### src/rtl/narnet_pkg.sv
// Shared definitions for the NARNET core: FSM states, weight ROM map and
// the fixed-point shift/saturate helper used by the MAC.
package narnet_pkg;

  typedef enum logic [2:0] {StIdle, StPush, StL1, StTanh, StL2, StOut} state_e;

  // Wide enough for any supported accumulator; callers sign-extend into it.
  localparam int unsigned MaxW = 128;

  function automatic int unsigned b1_addr(input int unsigned h);
    return h;
  endfunction

  function automatic int unsigned w1_addr(input int unsigned h, input int unsigned d,
                                          input int unsigned hn, input int unsigned dn);
    return hn + h * dn + d;
  endfunction

  function automatic int unsigned w2_addr(input int unsigned h, input int unsigned hn,
                                          input int unsigned dn);
    return hn + hn * dn + h;
  endfunction

  function automatic int unsigned b2_addr(input int unsigned hn, input int unsigned dn);
    return hn + hn * dn + hn;
  endfunction

  // Floor-shift by q, then clamp to the n-bit signed range.
  function automatic logic signed [MaxW-1:0] sat_shift(input logic signed [MaxW-1:0] a,
                                                       input int unsigned n,
                                                       input int unsigned q);
    logic signed [MaxW-1:0] s;
    logic signed [MaxW-1:0] hi;
    logic signed [MaxW-1:0] lo;
    s  = a >>> q;
    hi = (MaxW'(1) << (n - 1)) - MaxW'(1);
    lo = ~hi;
    if (s > hi) return hi;
    if (s < lo) return lo;
    return s;
  endfunction

endpackage

### src/rtl/narnet_mac.sv
// Shared signed multiply-accumulate with clear, bias load, saturated
// N-bit fixed-point result and clip flag.
module narnet_mac import narnet_pkg::*; #(
  parameter int unsigned N    = 16,
  parameter int unsigned Q    = 10,
  parameter int unsigned AccW = 37
) (
  input  logic                clk,
  input  logic                rst,
  input  logic                clr,
  input  logic                load,
  input  logic                en,
  input  logic signed [N-1:0] a,
  input  logic signed [N-1:0] b,
  input  logic signed [N-1:0] bias,
  output logic signed [N-1:0] y,
  output logic                clip
);

  logic signed [AccW-1:0] acc_q;
  logic signed [2*N-1:0]  prod;
  logic signed [MaxW-1:0] ext;
  logic signed [MaxW-1:0] sat_val;

  assign prod = (2*N)'(a) * (2*N)'(b);

  always_ff @(posedge clk) begin
    if (rst || clr) begin
      acc_q <= '0;
    end else if (load) begin
      acc_q <= AccW'(bias) <<< Q;
    end else if (en) begin
      acc_q <= acc_q + AccW'(prod);
    end
  end

  assign ext     = MaxW'(acc_q);
  assign sat_val = sat_shift(ext, N, Q);
  assign y       = sat_val[N-1:0];
  assign clip    = (sat_val != (ext >>> Q));

endmodule

### src/rtl/narnet_core.sv
// NARX-style tapped-delay neural net: one hidden tanh layer and a linear
// output, evaluated sequentially on a single shared MAC.
module narnet_core import narnet_pkg::*; #(
  parameter int unsigned        N    = 16,
  parameter int unsigned        Q    = 10,
  parameter int unsigned        D    = 16,
  parameter int unsigned        H    = 5,
  parameter logic signed [N-1:0] INIT = 16'sd384,
  localparam int unsigned       AW   = $clog2(H*D + 2*H + 1)
) (
  input  logic                clk,
  input  logic                rst,
  input  logic                in_valid,
  output logic                in_ready,
  input  logic signed [N-1:0] x_in,
  input  logic                mode,
  output logic [AW-1:0]       w_addr,
  input  logic signed [N-1:0] w_data,
  output logic signed [N-1:0] t_addr,
  input  logic signed [N-1:0] t_data,
  output logic signed [N-1:0] y_out,
  output logic                out_valid,
  output logic                sat
);

  localparam int unsigned AccW = 2*N + $clog2(D + 1);
  localparam int unsigned KW   = $clog2(((D > H) ? D : H) + 2);
  localparam int unsigned HW   = (H > 1) ? $clog2(H) : 1;
  localparam int unsigned PW   = $clog2(D);
  localparam int unsigned SW   = $clog2(2*D);

  state_e              state_q;
  logic [KW-1:0]       k_q;
  logic [HW-1:0]       h_q;
  logic [PW-1:0]       wptr_q;
  logic signed [N-1:0] push_q;
  logic                hclip_q;
  logic signed [N-1:0] taps_q [D];
  logic signed [N-1:0] hid_q  [H];

  logic                mac_clr, mac_load, mac_en, mac_clip;
  logic signed [N-1:0] mac_b, mac_y;
  logic [SW-1:0]       tap_sum;
  logic [PW-1:0]       tap_idx;
  logic [HW-1:0]       hidx;

  assign in_ready = (state_q == StIdle);

  // Tap d = k_q-1 sits just behind the write pointer: wptr-1-d modulo D.
  assign tap_sum = SW'(wptr_q) + SW'(D) - SW'(k_q);
  assign tap_idx = (tap_sum >= SW'(D)) ? PW'(tap_sum - SW'(D)) : PW'(tap_sum);
  assign hidx    = HW'(k_q - KW'(2));
  assign mac_clr = (state_q == StIdle);

  always_comb begin
    mac_load = 1'b0;
    mac_en   = 1'b0;
    mac_b    = '0;
    case (state_q)
      StL1: begin
        mac_load = (k_q == '0);
        mac_en   = (k_q != '0) && (k_q <= KW'(D));
        mac_b    = taps_q[tap_idx];
      end
      StL2: begin
        mac_load = (k_q == KW'(1));
        mac_en   = (k_q >= KW'(2));
        mac_b    = hid_q[hidx];
      end
      default: ;
    endcase
  end

  narnet_mac #(.N(N), .Q(Q), .AccW(AccW)) u_mac (
    .clk  (clk),
    .rst  (rst),
    .clr  (mac_clr),
    .load (mac_load),
    .en   (mac_en),
    .a    (w_data),
    .b    (mac_b),
    .bias (w_data),
    .y    (mac_y),
    .clip (mac_clip)
  );

  always_ff @(posedge clk) begin
    if (rst) begin
      state_q   <= StIdle;
      k_q       <= '0;
      h_q       <= '0;
      wptr_q    <= '0;
      push_q    <= '0;
      hclip_q   <= 1'b0;
      w_addr    <= '0;
      t_addr    <= '0;
      y_out     <= '0;
      sat       <= 1'b0;
      out_valid <= 1'b0;
      for (int i = 0; i < int'(D); i++) taps_q[i] <= INIT;
      for (int i = 0; i < int'(H); i++) hid_q[i] <= '0;
    end else begin
      out_valid <= 1'b0;
      case (state_q)
        StIdle: begin
          w_addr <= '0;
          if (in_valid) begin
            push_q  <= mode ? y_out : x_in;
            hclip_q <= 1'b0;
            state_q <= StPush;
          end
        end
        StPush: begin
          taps_q[wptr_q] <= push_q;
          wptr_q  <= (wptr_q == PW'(D - 1)) ? '0 : wptr_q + 1'b1;
          w_addr  <= AW'(w1_addr(0, 0, H, D));
          k_q     <= '0;
          h_q     <= '0;
          state_q <= StL1;
        end
        StL1: begin
          // Address leads the MAC by one cycle to cover the ROM latency.
          if (k_q <= KW'(D - 2)) w_addr <= AW'(w1_addr(32'(h_q), 32'(k_q) + 1, H, D));
          else if (k_q == KW'(D)) w_addr <= AW'(b1_addr(32'(h_q) + 1));
          else if (k_q == KW'(D + 1)) w_addr <= AW'(w1_addr(32'(h_q) + 1, 0, H, D));
          if (k_q == KW'(D + 1)) begin
            hid_q[h_q] <= mac_y;
            hclip_q    <= hclip_q | mac_clip;
            k_q        <= '0;
            if (h_q == HW'(H - 1)) begin
              h_q     <= '0;
              state_q <= StTanh;
            end else begin
              h_q <= h_q + 1'b1;
            end
          end else begin
            k_q <= k_q + 1'b1;
          end
        end
        StTanh: begin
          // LUT result for neuron j-1 lands while neuron j's address is issued.
          if (k_q == '0) begin
            t_addr <= hid_q[h_q];
            if (h_q != '0) hid_q[h_q - 1'b1] <= t_data;
            k_q <= KW'(1);
          end else begin
            k_q <= '0;
            if (h_q == HW'(H - 1)) begin
              h_q     <= '0;
              w_addr  <= AW'(b2_addr(H, D));
              state_q <= StL2;
            end else begin
              h_q <= h_q + 1'b1;
            end
          end
        end
        StL2: begin
          if (k_q == '0) hid_q[HW'(H - 1)] <= t_data;
          if (k_q < KW'(H)) w_addr <= AW'(w2_addr(32'(k_q), H, D));
          if (k_q == KW'(H + 1)) state_q <= StOut;
          else k_q <= k_q + 1'b1;
        end
        StOut: begin
          y_out     <= mac_y;
          sat       <= hclip_q | mac_clip;
          out_valid <= 1'b1;
          w_addr    <= '0;
          t_addr    <= '0;
          k_q       <= '0;
          state_q   <= StIdle;
        end
        default: state_q <= StIdle;
      endcase
    end
  end

endmodule

### config.mk
export PLATFORM = ihp-sg13g2
export DESIGN_NAME = narnet_core
export DESIGN_NICKNAME = d
export VERILOG_FILES = /design/src/rtl/narnet_pkg.sv /design/src/rtl/narnet_mac.sv /design/src/rtl/narnet_core.sv
export SDC_FILE = /design/constraint.sdc
export NUM_CORES = 2
export LEC_CHECK = 0
export BUFFER_PORTS_ARGS = -buffer_cell sg13g2_buf_4
export CORE_MARGIN = 18
export CORE_UTILIZATION = 45
export DETAILED_ROUTE_END_ITERATION = 8
export GPL_TIMING_DRIVEN = 1
export MAX_ROUTING_LAYER = Metal4
export REMOVE_ABC_BUFFERS = 1
export SKIP_LAST_GASP = 1
export SLEW_MARGIN = 20
export SYNTH_ARGS = -nofsm -noshare
export SYNTH_HDL_FRONTEND = slang
export SYNTH_SLANG_ARGS = --single-unit
### constraint.sdc
create_clock -name clk -period 7.61 [get_ports clk]
set_input_delay 0.761 -clock clk [delete_from_list [all_inputs] [get_ports clk]]
set_output_delay 0.761 -clock clk [all_outputs]
set_load 0.1 [all_outputs]
### ihp-sg13g2_excerpts/config.mk
# Some lines of ihp-sg13g2/config.mk
# The design's config.mk overrides what is set with ?=.
export DONT_USE_CELLS += \
sg13g2_lgcp_1 \
sg13g2_sighold \
sg13g2_slgcp_1 \
sg13g2_dfrbp_2
export IO_PLACER_V ?= Metal2
export IO_PLACER_H ?= Metal3
export CORE_MARGIN ?= 17.5
export PLACE_DENSITY ?= 0.65
export MIN_ROUTING_LAYER    ?= Metal2
export MAX_ROUTING_LAYER    ?= Metal5
### ihp-sg13g2_excerpts/tech.lef
# Some lines of ihp-sg13g2/lef/sg13g2_tech.lef
LAYER Metal2
  TYPE ROUTING ;
  DIRECTION VERTICAL ;
  PITCH 0.48 ;
  WIDTH 0.20 ;
END Metal2
LAYER Metal3
  TYPE ROUTING ;
  DIRECTION HORIZONTAL ;
  PITCH 0.42 ;
  WIDTH 0.20 ;
END Metal3
LAYER Metal4
  TYPE ROUTING ;
  DIRECTION VERTICAL ;
  PITCH 0.48 ;
  WIDTH 0.20 ;
END Metal4
LAYER Metal5
  TYPE ROUTING ;
  DIRECTION HORIZONTAL ;
  PITCH 0.42 ;
  WIDTH 0.20 ;
END Metal5
# Some lines of ihp-sg13g2/lef/sg13g2_stdcell.lef
SITE CoreSite
  CLASS CORE ;
  SIZE 0.48 BY 3.78 ;
END CoreSite
### ihp-sg13g2_excerpts/setRC.tcl
# Some lines of ihp-sg13g2/setRC.tcl
# Resistance in kohm and capacitance in pF, per um of wire. Final timing uses extracted values instead.
set_layer_rc -layer Metal2 -resistance 2.53519E-03 -capacitance 1.69121E-04
set_layer_rc -layer Metal3 -resistance 1.54329E-03 -capacitance 1.82832E-04
set_layer_rc -layer Metal4 -resistance 6.31424E-04 -capacitance 1.66454E-04
set_layer_rc -layer Metal5 -resistance 6.84051E-04 -capacitance 8.57431E-05
set_wire_rc -signal -resistance 2.07259E-03 -capacitance 1.73072E-04
set_wire_rc -clock -resistance 2.48603E-03 -capacitance 1.44812E-04
### ihp-sg13g2_excerpts/cells.lib
/* Parts of the Liberty data used for synthesis and timing (excerpt, values as in the source). It
   holds, for a selection of cell families, the type with the most instances after synthesis. It
   also covers part of the worst setup path after layout. Delay tables are given for some arcs of
   that path. Where several tables fit an arc's edges, the slowest sets its delay; tables that set
   no delay on this path are left out. The other tables are samples, cut to their first index
   points. Everything else is left out. */
/* ihp-sg13g2/lib/sg13g2_stdcell_typ_1p20V_25C.lib */
library (sg13g2_stdcell_typ_1p20V_25C) {
  delay_model : table_lookup;
  capacitive_load_unit (1,pf);
  leakage_power_unit : "1pW";
  time_unit : "1ns";
  voltage_unit : "1V";
  input_threshold_pct_fall : 50;
  input_threshold_pct_rise : 50;
  nom_temperature : 25;
  nom_voltage : 1.2;
  output_threshold_pct_fall : 50;
  output_threshold_pct_rise : 50;
  slew_lower_threshold_pct_fall : 20;
  slew_lower_threshold_pct_rise : 20;
  slew_upper_threshold_pct_fall : 80;
  slew_upper_threshold_pct_rise : 80;
  operating_conditions (sg13g2_stdcell_typ_1p20V_25C) {
    process : 1;
    temperature : 25;
    voltage : 1.2;
  }
  power_lut_template (POWER_7x7ds1) {
    variable_1 : input_transition_time;
    variable_2 : total_output_net_capacitance;
  }
  lu_table_template (TIMING_DELAY_7x7ds1) {
    variable_1 : input_net_transition;
    variable_2 : total_output_net_capacitance;
  }
  power_lut_template (passive_POWER_7x1ds1) {
    variable_1 : input_transition_time;
  }
  cell (sg13g2_buf_1) {
    area : 7.2576;
    cell_leakage_power : 110.317;
    pin (X) {
      direction : "output";
      function : "A";
    }
    pin (A) {
      direction : "input";
      capacitance : 0.00226339;
      rise_capacitance : 0.00229273;
      fall_capacitance : 0.00223405;
    }
  }
  cell (sg13g2_dfrbpq_1) {
    area : 48.9888;
    cell_leakage_power : 510.516;
    pin (Q) {
      direction : "output";
      function : "IQ";
    }
    pin (CLK) {
      direction : "input";
      capacitance : 0.00276968;
      rise_capacitance : 0.00296935;
      fall_capacitance : 0.00253673;
      internal_power () {
        rise_power (passive_POWER_7x1ds1) {
          index_1 ("0.0186, 0.0966");
          values ( \
            "0.0110468, 0.0106605" \
          );
        }
      }
    }
    pin (D) {
      direction : "input";
      capacitance : 0.00141962;
      rise_capacitance : 0.00140953;
      fall_capacitance : 0.00142972;
    }
    pin (RESET_B) {
      direction : "input";
      capacitance : 0.00508666;
      rise_capacitance : 0.00509659;
      fall_capacitance : 0.00507838;
    }
    ff (IQ,IQN) {
      clear : "RESET_B'";
      clocked_on : "CLK";
      next_state : "D";
    }
  }
  cell (sg13g2_nand2_1) {
    area : 7.2576;
    cell_leakage_power : 81.2456;
    pin (Y) {
      direction : "output";
      function : "!(A*B)";
    }
    pin (A) {
      direction : "input";
      capacitance : 0.00288593;
      rise_capacitance : 0.00292764;
      fall_capacitance : 0.00284422;
    }
    pin (B) {
      direction : "input";
      capacitance : 0.00297812;
      rise_capacitance : 0.00309603;
      fall_capacitance : 0.0028602;
    }
  }
  cell (sg13g2_nor2_1) {
    area : 7.2576;
    cell_leakage_power : 82.9235;
    pin (Y) {
      direction : "output";
      function : "!(A+B)";
    }
    pin (A) {
      direction : "input";
      capacitance : 0.00304068;
      rise_capacitance : 0.00301218;
      fall_capacitance : 0.00306918;
    }
    pin (B) {
      direction : "input";
      capacitance : 0.00291906;
      rise_capacitance : 0.00299277;
      fall_capacitance : 0.00284534;
    }
  }
  cell (sg13g2_o21ai_1) {
    area : 9.072;
    cell_leakage_power : 126.64;
    pin (Y) {
      direction : "output";
      function : "!((A1+A2)*B1)";
      timing () {
        related_pin : "A1";
        timing_sense : negative_unate;
        timing_type : combinational;
        cell_fall (TIMING_DELAY_7x7ds1) {
          index_1 ("0.0186, 0.0966, 0.174, 0.3294, 0.6408, 1.263, 2.5074");
          index_2 ("0.001, 0.0234, 0.039, 0.0648, 0.108, 0.18, 0.3");
          values ( \
            "0.0463427, 0.141384, 0.206096, 0.312835, 0.491527, 0.788969, 1.28459", \
            "0.0732122, 0.176555, 0.241735, 0.348663, 0.527427, 0.824863, 1.32033", \
            "0.089886, 0.206298, 0.274053, 0.382101, 0.560917, 0.858647, 1.35448", \
            "0.11147, 0.254549, 0.329951, 0.444608, 0.626838, 0.925009, 1.42063", \
            "0.137592, 0.328458, 0.419869, 0.550991, 0.749079, 1.05726, 1.55546", \
            "0.166737, 0.433131, 0.552685, 0.716619, 0.949946, 1.29328, 1.81636", \
            "0.199399, 0.565233, 0.732938, 0.954609, 1.25187, 1.66783, 2.264" \
          );
        }
      }
      internal_power () {
        related_pin : "B1";
        rise_power (POWER_7x7ds1) {
          index_1 ("0.0186, 0.0966");
          index_2 ("0.001, 0.0234");
          values ( \
            "0.00172614, 0.00224959", \
            "0.00156982, 0.00200902" \
          );
        }
      }
    }
    pin (A1) {
      direction : "input";
      capacitance : 0.00337155;
      rise_capacitance : 0.00346418;
      fall_capacitance : 0.00327892;
    }
    pin (A2) {
      direction : "input";
      capacitance : 0.0033406;
      rise_capacitance : 0.00352754;
      fall_capacitance : 0.00315366;
    }
    pin (B1) {
      direction : "input";
      capacitance : 0.00320963;
      rise_capacitance : 0.00329962;
      fall_capacitance : 0.00311964;
    }
  }
  cell (sg13g2_xor2_1) {
    area : 14.5152;
    pin (X) {
      direction : "output";
      function : "(A^B)";
      timing () {
        related_pin : "A";
        timing_sense : positive_unate;
        timing_type : combinational;
        when : "!B";
        cell_rise (TIMING_DELAY_7x7ds1) {
          index_1 ("0.0186, 0.0966, 0.174, 0.3294, 0.6408, 1.263, 2.5074");
          index_2 ("0.001, 0.0234, 0.039, 0.0648, 0.108, 0.18, 0.3");
          values ( \
            "0.0718354, 0.20564, 0.296091, 0.445045, 0.694123, 1.10901, 1.8009", \
            "0.108702, 0.241829, 0.332504, 0.481608, 0.731002, 1.14627, 1.83807", \
            "0.133612, 0.266107, 0.356604, 0.505868, 0.755481, 1.17018, 1.86198", \
            "0.170334, 0.302101, 0.392365, 0.541445, 0.790967, 1.2063, 1.8977", \
            "0.222817, 0.356297, 0.446345, 0.594935, 0.844276, 1.25952, 1.95092", \
            "0.293503, 0.432867, 0.521934, 0.669898, 0.91868, 1.33356, 2.0253", \
            "0.387629, 0.541088, 0.629822, 0.776436, 1.02483, 1.43892, 2.13028" \
          );
        }
      }
    }
    pin (A) {
      direction : "input";
      capacitance : 0.00574527;
      rise_capacitance : 0.00581365;
      fall_capacitance : 0.00567688;
    }
    pin (B) {
      direction : "input";
      capacitance : 0.00513561;
      rise_capacitance : 0.00521677;
      fall_capacitance : 0.00505445;
    }
  }
}
# ---- Use of the excerpt's cells after synthesis
# lib_cell n area_um2
set synth_cells_by_type {}
lappend synth_cells_by_type {o21ai_1 690 6259.7}
lappend synth_cells_by_type {buf_1 588 4267.5}
lappend synth_cells_by_type {nand2_1 555 4028.0}
lappend synth_cells_by_type {dfrbpq_1 497 24347.4}
lappend synth_cells_by_type {nor2_1 474 3440.1}
lappend synth_cells_by_type {xor2_1 154 2235.3}
lappend synth_cells_by_type {{types not in the excerpt (33)} 3105 38056.3}
lappend synth_cells_by_type {total 6063 82634.3}

# ---- Cell delays on the worst setup path of the routed design
# Loads are pin plus wire capacitance. Wire resistance can move a delay away from a plain table lookup.
dict set report layout_path_start {
  path_kind {reg-to-reg}
  launch_clk_at_ns 0.3289
}
# lib_cell arc edge_in_out input_wire_delay_ns input_slew_ns output_load_pF cell_delay_ns t_out_ns
set layout_arcs {}
lappend layout_arcs {dfrbpq_1 {CLK -> Q} {rise -> rise} 0.0000 0.0239 0.0446 0.2823 0.6111}
lappend layout_arcs {nand2b_2 {B -> Y} {rise -> fall} 0.0012 0.1855 0.0341 0.1689 0.7813}
lappend layout_arcs {a21oi_2 {A1 -> Y} {fall -> rise} 0.0002 0.1419 0.0399 0.2036 0.9851}
lappend layout_arcs {xor2_1 {A -> X} {rise -> rise} 0.0005 0.1867 0.0169 0.2308 1.2164}
lappend layout_arcs {buf_4 {A -> X} {rise -> rise} 0.0002 0.1730 0.0985 0.2226 1.4392}
lappend layout_arcs {buf_2 {A -> X} {rise -> rise} 0.0014 0.1106 0.0635 0.1921 1.6327}
lappend layout_arcs {mux4_1 {S0 -> X} {rise -> fall} 0.0002 0.1359 0.0419 0.3739 2.0068}
lappend layout_arcs {a221oi_1 {A2 -> Y} {fall -> rise} 0.0023 0.1504 0.0033 0.1844 2.1935}
lappend layout_arcs {buf_2 {A -> X} {rise -> rise} 0.0000 0.1161 0.0231 0.1338 2.3274}
lappend layout_arcs {buf_1 {A -> X} {rise -> rise} 0.0006 0.0591 0.0086 0.0893 2.4173}
lappend layout_arcs {buf_1 {A -> X} {rise -> rise} 0.0001 0.0447 0.0230 0.1253 2.5427}
lappend layout_arcs {nand2b_1 {A_N -> Y} {rise -> rise} 0.0001 0.1004 0.0141 0.1250 2.6678}
lappend layout_arcs {{[... 17 more ...]} n/a n/a n/a n/a n/a n/a n/a}
lappend layout_arcs {a21oi_2 {A2 -> Y} {fall -> rise} 0.0001 0.0415 0.0363 0.1634 5.6208}
lappend layout_arcs {nor4_2 {D -> Y} {rise -> fall} 0.0013 0.1738 0.0380 0.1380 5.7601}
lappend layout_arcs {o21ai_1 {A1 -> Y} {fall -> rise} 0.0011 0.1189 0.0074 0.1471 5.9083}
lappend layout_arcs {nand4_1 {A -> Y} {rise -> fall} 0.0000 0.1163 0.0132 0.1909 6.0992}
lappend layout_arcs {a221oi_1 {A1 -> Y} {fall -> rise} 0.0002 0.1807 0.0140 0.2758 6.3752}
lappend layout_arcs {o21ai_1 {A1 -> Y} {rise -> fall} 0.0002 0.2379 0.0126 0.1646 6.5400}
lappend layout_arcs {a22oi_1 {B2 -> Y} {fall -> rise} 0.0001 0.1131 0.0152 0.1712 6.7113}
lappend layout_arcs {a21o_2 {A2 -> X} {rise -> rise} 0.0002 0.1598 0.0106 0.1617 6.8732}
lappend layout_arcs {a21oi_2 {A1 -> Y} {rise -> fall} 0.0000 0.0419 0.0165 0.0787 6.9519}
lappend layout_arcs {o21ai_1 {A1 -> Y} {fall -> rise} 0.0002 0.0674 0.0117 0.1607 7.1129}
lappend layout_arcs {xnor2_1 {A -> Y} {rise -> fall} 0.0001 0.1486 0.0040 0.1045 7.2175}
lappend layout_arcs {o21ai_1 {A2 -> Y} {fall -> rise} 0.0000 0.0547 0.0034 0.0890 7.3066}
dict set report layout_path_end {
  arrival_ns 7.3066
  required_time_ns 7.8179
  setup_slack_ns 0.5113
}

==> out/metrics.cfg <==
[placed_design]
gp_congestion = 0.681
placed_cells = 6454
placed_cell_area_um2 = 85200
numPortBuffers = 93
dp_hpwl_um = 165000

[clocking]
cts_sinks = 497
root_buffer = buf_16
clock_latency_ns = 0.34
clockBufferDepth = 3
cts-buffers-inserted = 80
htreeDepth = 4
clkTransAtPathRegs_ns = 0.03
cts_tree = done
postCtsHoldBufs = 0

[sta]
totalNegativeSetupSlack_ns = 0
skew_ns = 0.0190
max_freq_mhz = 141
hold_violations = 0
finalCritPeriodShare_pct = 93.3
timing.slew.headroom_pct = 71.7
period_minus_slack_ns = 7.10
worst-slew-pin-transition_ns = 0.711
setup-violations-final = 0
slew_viol_final = 0
fanout_violations = 1

[setup_path]
rrSetupSlack_ns = 0.51
startpoint_type = flip-flop
worstPathArrival_ns = 7.31
endpoint = u_mac.acc_q[35]
path_class = flip-flop to flip-flop
worstReg2RegEnd = u_mac.acc_q[35]
crit_start = k_q[0]
cp_slowest_cell = mux4_1
worstReg2RegStart = k_q[0]
crit_fanout = 8
crit_required_ns = 7.82
worstRegToRegCells = 40
endpoint_kind = flip-flop
critical_path.max_stage_delay_ns = 0.37
critPathMostFrequentCell = o21ai_1

[grt]
overflow = 0
track_usage_pct = 16.4
grt_max_degree = 17
grt_first_pass_wirelength_um = 304000
first_global_vias = 42300
antenna_found_initial = 2

[routing]
drtIter0Drc = 3113
totalWireLength_um = 205000
wl_metal4_um = 11200
wirelength_metal2_um = 97800
num_vias = 43500
wl_metal3_um = 95600
drc_errors = 0
vias_per_cell = 6.58
drtPass1Iterations = 5
wire_per_inst_um = 30.9
antenna_left = 0

[yosys]
ys_warn_count = 1
synth_area_um2 = 82600
ys_seq_elements = 497
yosysSeqAreaShare_pct = 29.5
synth_cells = 6063
synth_cell_types = 39
syn_avg_cell_area_um2 = 13.6

[floorplan]
die_area_um2 = 216000
die_h_um = 465
ios = 94
taps = 0
start_util_pct = 45.2
coreArea_um2 = 183000
num_rows = 113
die_x_um = 465

[power]
finalPower_uw = 11300
powerDensity_nw_per_um2 = 126
p_leak_uw = 6.22
ir_drop_uv = 5480

[cells_and_area]
syn_to_final_growth_pct = 8.46
fin_nets = 6658
design_area_um2 = 89600
drive_gt1_share_pct = 3.80
stdcell_count = 6611

[outcome]
run_status = finished with violations
violations = fanout limit

[worst_hold_path]
hold_class = flip-flop to flip-flop

[job]
cap_violations = 0

==> worst min path at each step <==
stage                               from              to  slack [ns]  depth (start not counted)
final                     taps_q[14][13]  taps_q[14][13]        0.29                          2
after global routing       taps_q[4][14]   taps_q[4][14]        0.30                          2
after CTS                 taps_q[14][13]  taps_q[14][13]        0.29                          2
after detailed placement  taps_q[14][13]  taps_q[14][13]        0.28                          2
after global placement     taps_q[1][13]   taps_q[1][13]        0.28                          2
after floorplan           taps_q[11][13]  taps_q[11][13]        0.27                          2
==> layout by cell type, fill, tap and decap left out, drive strengths merged, types with 154 or more instances in the layout <==
cell	Yosys	final
a21oi	440	440
buf	757	803
dfrbpq	497	497
mux2	283	283
nand2	555	555
nand3	262	262
nor2	475	475
nor2b	265	265
o21ai	690	690
tiehi	1	497
xnor2	465	465
xor2	154	154
==> state kept, by name (all words and copies together) (netlist names), named ones only <==
register	count
wptr_q	4
sat	1
u_mac.acc_q	37
out_valid	1
push_q	16
hid_q	128
k_q	5
h_q	3
hclip_q	1
state_q	3
taps_q	256
y_out	16
t_addr	16
w_addr	7
==> where the power goes <==
group	switching, uW	internal (uW)	total [uW]
Combinational	3110	2120	5220
Sequential	43.7	3590	3640
Clock	839	1550	2390
==> layout make-up <==
class	instances	area [um2]
Fill cell	11000	93300
Multi-Input combinational cell	4668	51100
Sequential cell	497	24300
Timing Repair Buffer	722	6130
Clock buffer	81	3670
Tie cell	497	3610
Inverter	140	764
Clock inverter	3	23.6
Antenna cell	3	16.3
==> routing by layer <==
metal / GRT usage [%] / part of all wire, %
Metal5: - / 0
Metal2: 27.7 / 48
Metal4: 0.459 / 5.5
Metal3: 20.2 / 47
==> synthesized netlist by cell type <==
| cell | number | area share (%) |
|---|---|---|
| o21ai_1 | 690 | 7.6 |
| buf_1 | 588 | 5.2 |
| nand2_1 | 555 | 4.9 |
| dfrbpq_1 | 497 | 29 |
| nor2_1 | 474 | 4.2 |
| xnor2_1 | 465 | 8.2 |
| a21oi_1 | 435 | 4.8 |
| mux2_1 | 283 | 6.2 |
| nor2b_1 | 264 | 2.9 |
| nand3_1 | 262 | 2.9 |
| xor2_1 | 154 | 2.7 |
| a221oi_1 | 142 | 2.5 |
| inv_1 | 139 | 0.92 |
| nand2b_1 | 138 | 1.5 |
| a21o_1 | 119 | 1.8 |
| a22oi_1 | 115 | 1.5 |
| nor3_1 | 109 | 1.2 |
| and2_1 | 99 | 1.1 |
| buf_2 | 90 | 0.99 |
| mux4_1 | 86 | 4.0 |
| or2_1 | 64 | 0.70 |
| buf_4 | 53 | 0.93 |
| nand4_1 | 50 | 0.66 |
| or3_1 | 48 | 0.74 |
| and3_1 | 36 | 0.55 |
| nand3b_1 | 33 | 0.51 |
| buf_8 | 25 | 0.71 |
| nor4_1 | 19 | 0.25 |
| and4_1 | 9 | 0.16 |
| or4_1 | 7 | 0.12 |
| a21oi_2 | 5 | 0.088 |
| nand2b_2 | 3 | 0.053 |
| a21o_2 | 1 | 0.018 |
| buf_16 | 1 | 0.055 |
| inv_2 | 1 | 0.0088 |
| nor2_2 | 1 | 0.013 |
| nor2b_2 | 1 | 0.015 |
| nor4_2 | 1 | 0.026 |
| tiehi | 1 | 0.0088 |
==> stage by stage <==
stage	setup slack [ns]	hold WS (ns)	util (%)
3_5_place_dp	-0.0506	0.280	46.6
5_1_grt	-0.0257	0.303	49.0
4_1_cts	0.0711	0.287	48.6
6_report	0.511	0.287	49.0
3_3_place_gp	0.205	0.276	46.6
2_1_floorplan	-4.97	0.266	-
==> timing repair <==
action / CTS / global route
gates resized for setup: 0 / 18
pin swaps: 1 / 32
setup buffers: 2 / 68
hold endpoints to repair: 0 / 0
cloned: 0 / 0
endpoints found under the setup margin: 1 / 8
==> kinds of logic (layout without fill, tap and decap cells) <==
group / after synthesis / in the layout / share of synthesized area [%]
AO/OA/AOI/OAI: 1507 / 1507 / 18.3
XOR/XNOR: 619 / 619 / 10.9
buffers and inverters: 897 / 946 / 8.78
flip-flops: 497 / 497 / 29.5
multiplexers: 369 / 369 / 10.2
other: 1 / 500 / 0.00878
AND/OR/NAND/NOR: 2173 / 2173 / 22.4
==> worst max-delay path, delay by kind of cell, from the launching register on <==
| family | cells | cell delay [ns] |
|---|---|---|
| compound gates | 18 | 2.99 |
| simple gates | 9 | 1.22 |
| buf+inv | 7 | 1.07 |
| xor+xnor | 5 | 0.99 |
| mux | 1 | 0.37 |
| flops | 1 | 0.28 |
No activity file was read; power rests on OpenSTA's default activity.
